**src/rtl/disp_pkg.sv**
```systemverilog
// Shared display definitions: character codes and the scroller state encoding.
package disp_pkg;

    localparam logic [3:0] CH_MINUS = 4'd10;
    localparam logic [3:0] CH_F     = 4'd11;
    localparam logic [3:0] CH_BLANK = 4'd12;

    typedef enum logic [0:0] {
        IDLE = 1'b0,
        RUN  = 1'b1
    } state_e;

endpackage

```
**src/rtl/msg_scroller_tick_gen.sv**
```systemverilog
// Scroll-step prescaler: counts 0..TICK_DIV-1 and flags the last count as a tick.
module tick_gen #(
    parameter int unsigned TICK_DIV = 25_000_000
) (
    input  logic clk,
    input  logic reset,
    input  logic clr,
    output logic tick
);

    localparam int unsigned CW = $clog2(TICK_DIV);

    logic [CW-1:0] cnt_q, cnt_d;

    assign tick = (cnt_q == CW'(TICK_DIV - 1));

    always_comb begin
        cnt_d = cnt_q + CW'(1);
        if (clr || tick) begin
            cnt_d = '0;
        end
    end

    always_ff @(posedge clk or posedge reset) begin
        if (reset) begin
            cnt_q <= '0;
        end else begin
            cnt_q <= cnt_d;
        end
    end

endmodule

```
**src/rtl/msg_scroller.sv**
```systemverilog
// Scrolls a buffered message, padded with four blanks, through a 4-character window.
module msg_scroller
    import disp_pkg::*;
#(
    parameter int unsigned TICK_DIV = 25_000_000,
    parameter int unsigned MAX_LEN  = 16
) (
    input  logic                       clk,
    input  logic                       reset,
    input  logic                       wr_en,
    input  logic [$clog2(MAX_LEN)-1:0] wr_addr,
    input  logic [3:0]                 wr_data,
    input  logic [$clog2(MAX_LEN):0]   len,
    input  logic                       loop,
    input  logic                       start,
    input  logic                       stop,
    output logic                       busy,
    output logic                       wrap,
    output logic                       done,
    output logic [3:0]                 char3,
    output logic [3:0]                 char2,
    output logic [3:0]                 char1,
    output logic [3:0]                 char0
);

    localparam int unsigned AW = $clog2(MAX_LEN);
    localparam int unsigned LW = AW + 1;
    localparam int unsigned PW = $clog2(MAX_LEN + 4);

    state_e            state_q, state_d;
    logic [PW-1:0]     pos_q, pos_d;
    logic [LW-1:0]     len_q, len_d;
    logic              loop_q, loop_d;
    logic              busy_q, busy_d;
    logic              wrap_q, wrap_d;
    logic              done_q, done_d;
    logic [3:0][3:0]   char_q, char_d;
    logic [3:0]        buf_q [MAX_LEN];
    logic [3:0]        buf_d [MAX_LEN];

    logic              tick, tick_clr, start_ok;
    logic [PW:0]       period, idx;
    logic [3:0][3:0]   win;

    tick_gen #(
        .TICK_DIV (TICK_DIV)
    ) u_tick_gen (
        .clk   (clk),
        .reset (reset),
        .clr   (tick_clr),
        .tick  (tick)
    );

    assign start_ok = start && (len != '0) && (len <= LW'(MAX_LEN));
    assign period   = (PW+1)'(len_q) + (PW+1)'(4);

    always_comb begin
        buf_d = buf_q;
        if (wr_en) begin
            buf_d[wr_addr] = wr_data;
        end
    end

    always_comb begin
        state_d  = state_q;
        pos_d    = pos_q;
        len_d    = len_q;
        loop_d   = loop_q;
        wrap_d   = 1'b0;
        done_d   = 1'b0;
        tick_clr = 1'b0;
        unique case (state_q)
            IDLE: begin
                // Prescaler held at zero so the first step lands TICK_DIV cycles after start.
                tick_clr = 1'b1;
                if (start_ok) begin
                    state_d = RUN;
                    pos_d   = '0;
                    len_d   = len;
                    loop_d  = loop;
                end
            end
            RUN: begin
                if (stop) begin
                    state_d  = IDLE;
                    pos_d    = '0;
                    done_d   = 1'b1;
                    tick_clr = 1'b1;
                end else if (start_ok) begin
                    pos_d    = '0;
                    len_d    = len;
                    loop_d   = loop;
                    tick_clr = 1'b1;
                end else if (tick) begin
                    if ((PW+1)'(pos_q) == period - (PW+1)'(1)) begin
                        pos_d = '0;
                        if (loop_q) begin
                            wrap_d = 1'b1;
                        end else begin
                            state_d = IDLE;
                            done_d  = 1'b1;
                        end
                    end else begin
                        pos_d = pos_q + PW'(1);
                    end
                end
            end
            default: state_d = IDLE;
        endcase
        busy_d = (state_d == RUN);
    end

    // win[3] is the leftmost digit (stream index pos).
    always_comb begin
        win = '0;
        idx = '0;
        for (int k = 0; k < 4; k++) begin
            idx = (PW+1)'(pos_q) + (PW+1)'(k);
            if (idx >= period) begin
                idx = idx - period;
            end
            if (idx < (PW+1)'(len_q)) begin
                win[3-k] = buf_q[idx[AW-1:0]];
            end else begin
                win[3-k] = CH_BLANK;
            end
        end
        char_d = (state_q == RUN) ? win : {4{CH_BLANK}};
    end

    always_ff @(posedge clk or posedge reset) begin
        if (reset) begin
            state_q <= IDLE;
            pos_q   <= '0;
            len_q   <= '0;
            loop_q  <= 1'b0;
            busy_q  <= 1'b0;
            wrap_q  <= 1'b0;
            done_q  <= 1'b0;
            char_q  <= {4{CH_BLANK}};
            for (int i = 0; i < MAX_LEN; i++) begin
                buf_q[i] <= CH_BLANK;
            end
        end else begin
            state_q <= state_d;
            pos_q   <= pos_d;
            len_q   <= len_d;
            loop_q  <= loop_d;
            busy_q  <= busy_d;
            wrap_q  <= wrap_d;
            done_q  <= done_d;
            char_q  <= char_d;
            buf_q   <= buf_d;
        end
    end

    assign busy  = busy_q;
    assign wrap  = wrap_q;
    assign done  = done_q;
    assign char3 = char_q[3];
    assign char2 = char_q[2];
    assign char1 = char_q[1];
    assign char0 = char_q[0];

endmodule

```
**config.mk**
```make
export PLATFORM = ihp-sg13g2
export DESIGN_NAME = msg_scroller
export DESIGN_NICKNAME = d
export VERILOG_FILES = /design/src/rtl/disp_pkg.sv /design/src/rtl/msg_scroller_tick_gen.sv /design/src/rtl/msg_scroller.sv
export SDC_FILE = /design/constraint.sdc
export NUM_CORES = 1
export LEC_CHECK = 0
export BUFFER_PORTS_ARGS = -buffer_cell sg13g2_buf_4
export CORE_ASPECT_RATIO = 0.5
export CORE_MARGIN = 22
export CORE_UTILIZATION = 40
export CTS_CLUSTER_DIAMETER = 60
export DETAILED_ROUTE_END_ITERATION = 6
export PLACE_DENSITY = 0.67
export SYNTH_ARGS = -nofsm -noshare
export SYNTH_HDL_FRONTEND = slang
export SYNTH_SLANG_ARGS = --single-unit
```
**constraint.sdc**
```tcl
create_clock -name clk -period 5.7 [get_ports clk]
set_clock_uncertainty 0.15 [all_clocks]
set_input_delay 0.855 -clock clk [delete_from_list [all_inputs] [get_ports clk]]
set_output_delay 0.855 -clock clk [all_outputs]
set_load 0.01 [all_outputs]
```
==> flow_summary.ini <==
[setup_path]
worstPathCellList = buf_1, buf_1, inv_1, mux2_1, a21oi_1, a221oi_1, or4_1, nand2_1, o21ai_1, and4_1, xnor2_1, buf_1, mux4_1, mux4_1, nor2b_1
worstReg2RegStart = pos_q[1]
regToRegSetupSlack_ns = 1.92
startpoint_type = flop
critPathMaxFanout = 8
cp.arrival_ns = 3.78
rr_worst_depth = 15
crit_family = buffers and inverters
worst_path_largest_cell_delay_ns = 0.55
path_class = flop to flop
critPathCaptureType = flop
critical_path_buf_inv_count = 4
worst_r2r_endpoint = char2[0]
crit_start = pos_q[1]
cp_slowest_cell = xnor2_1
cp_common_cell = buf_1
cp.required_ns = 5.70

[timing]
max_freq_mhz = 265
drv_fanout = 1
hold_violations = 0
fin_crit_sh_pct = 66.3
period_needed_ns = 3.78
slew_headroom_pct = 71.7
worstMarginPinSlew_ns = 0.711
drv_slew = 0
setup_tns_ns = 0
rsz0062_at_grt = false
finalSetupViolCount = 0
timing.hold.ws_ns = 0.147

[place]
gp_congestion = 0.486
io_buffers = 37
hpwl_um = 26600

[routing]
first_pass_iters = 4
drc = 0
vias = 7828
vias_per_cell = 7.61
post_drt_wl_per_cell_um = 36.3
drt_iter0_markers = 555
final_antenna_net_count = 0
wirelength_um = 37400

[pwr]
powerDensity_nw_per_um2 = 202
p_sw_uw = 887
vdd_ir_drop_max_v = 0.00253
p_leak_nw = 1470
power_switching_share_pct = 23.4
power_mw = 3.80
combPwrFrac_pct = 17.7
seqPwrFrac_pct = 38.2
internal-power_mw = 2.91
clock_power_share_pct = 44.1

[run]
maxCapViolations = 0

[yosys]
syn_nets = 961
syn_avg_cell_area_um2 = 17.3
synth_cell_type_count = 36
ys_ff_latch = 119
netlist_top_cells_count = 119 x dfrbpq_1, 101 x nor2_1, 76 x nand2_1
yosysWarningCount = 1
synth_area_um2 = 16200
synth_top_area_share_pct = 35.9
yosysMostFrequentCell = dfrbpq_1
ys.flop_type = dfrbpq_1
synthCells = 942
yosys-top-cells-area = dfrbpq_1 36%, mux4_1 17%, mux2_1 7.1%, nor2_1 4.5%, xnor2_1 3.9%
synth_area_leader_cell = dfrbpq_1
ys_seq_area_share_pct = 35.9

[global_route]
grt_antenna_before_repair = 0
grt_use_total_pct = 8.03
grt_pass1_vias = 7800
grt_pass1_wl_um = 57500
grt_max_degree = 17
grt_overflow = 0

[run_status]
status = finished with violations
violations = fanout limit

[clock_network]
cts_buffers = 49
clock_latency_ns = 0.28
cts_resized = 0
cts_root_buf = buf_16
ctsHoldBuffers = 0
path_clk_slew_ns = 0.02
post-cts-setup-buffer-count = 0
clock-sinks = 119
cts_tree = done
clockBufferDepth = 3
htree_levels = 5

[final_layout]
seqCellArea_um2 = 5830
area_growth_pct = 15.4
final_core_util_pct = 47.1
n_antenna_cell = 0
multi_input_area_um2 = 9300
n_fill_cell = 2207
finalNetCount = 1041
layout-drive-gt1-share_pct = 9.33

[floorplan]
start_util_pct = 40.8
die_h_um = 187
die_w_um = 329
rows = 37
nWellTaps = 0
core_um2 = 39800
num_io_pins = 38
die_area_um2 = 61400

[worst_hold_path]
hold-path-endpoint = wrap
min_path_cells = 2
hold_start = loop_q
min_path_type = flop to flop
-- cell type report --
class,instances,area share (%)
timing repair buffer,118,6.00
clock inverter,9,0.261
multi-input combinational,693,49.6
inverter,41,1.22
sequential,119,31.1
clock buffer,49,11.8
-- per-layer routing --
| metal | track usage, % | vias to the layer above | wire length (µm) |
|---|---|---|---|
| Metal2 | 20.2 | 3794 | 18700 |
| Metal1 | - | 3711 | - |
| Metal5 | 0 | - | 22 |
| Metal3 | 12.6 | 319 | 16500 |
| Metal4 | 0.280 | 4 | 2170 |
-- kinds of logic after synthesis --
| kind of cell | after synthesis | synth area share [%] |
|---|---|---|
| compound gates | 160 | 10.1 |
| xor+xnor | 58 | 5.18 |
| buf+inv | 130 | 6.88 |
| flops | 119 | 35.9 |
| mux | 136 | 24.0 |
| simple gates | 339 | 17.9 |
-- power by group through the flow --
stage / registers [mW] / clock network (mW) / logic, mW
2_1_floorplan: 1.40 / 0 / 0.507
3_3_place_gp: 1.44 / 0 / 0.645
3_5_place_dp: 1.45 / 0 / 0.654
4_1_cts: 1.45 / 1.67 / 0.665
5_1_grt: 1.46 / 1.72 / 0.725
6_report: 1.45 / 1.67 / 0.671
-- placed cells by master (no fill, tap or decap), drive strengths merged, types with 14 or more instances in the layout --
cell type    n
a221oi      18
dfrbpq     119
a22oi       14
a21oi       53
nand2b      20
nand2       77
buf        167
o21ai       61
inv         50
nand3       23
mux2        64
xor2        14
mux4        72
a21o        14
nor2       103
nor2b       16
nor3        26
xnor2       44
-- tightest hold or removal path, delay by kind of cell (launching register included) --
kind	cells	cell delay, ns
buf+inv	1	0.04
flops	1	0.19
simple gates	1	0.04
-- worst max path at each step --
stage / end / cells past startpoint
after floorplan: buf_q[0] / 1
after global placement: char0[2] / 15
after detailed placement: char2[0] / 15
after CTS: char2[0] / 15
after global routing: char2[0] / 15
final: char2[0] / 15
-- registers in the layout (all words and copies together), names as in the netlist --
| register | count |
|---|---|
| len_q | 5 |
| done | 1 |
| loop_q | 1 |
| char0 | 4 |
| char2 | 4 |
| char3 | 4 |
| wrap | 1 |
| char1 | 4 |
| busy | 1 |
| u_tick_gen.cnt_q | 25 |
| pos_q | 5 |
| buf_q | 64 |
-- through the flow --
| step | cells | setup WS [ns] | area (µm²) |
|---|---|---|---|
| after detailed placement | 971 | 2.08 | 16500 |
| after floorplan | 942 | 2.45 | 16200 |
| final | 1029 | 1.92 | 18800 |
| after CTS | 1029 | 2.04 | 18800 |
| after global placement | 971 | 2.21 | 16500 |
| after global routing | 1029 | 1.77 | 18800 |
No activity file was read; power rests on OpenSTA's default activity.
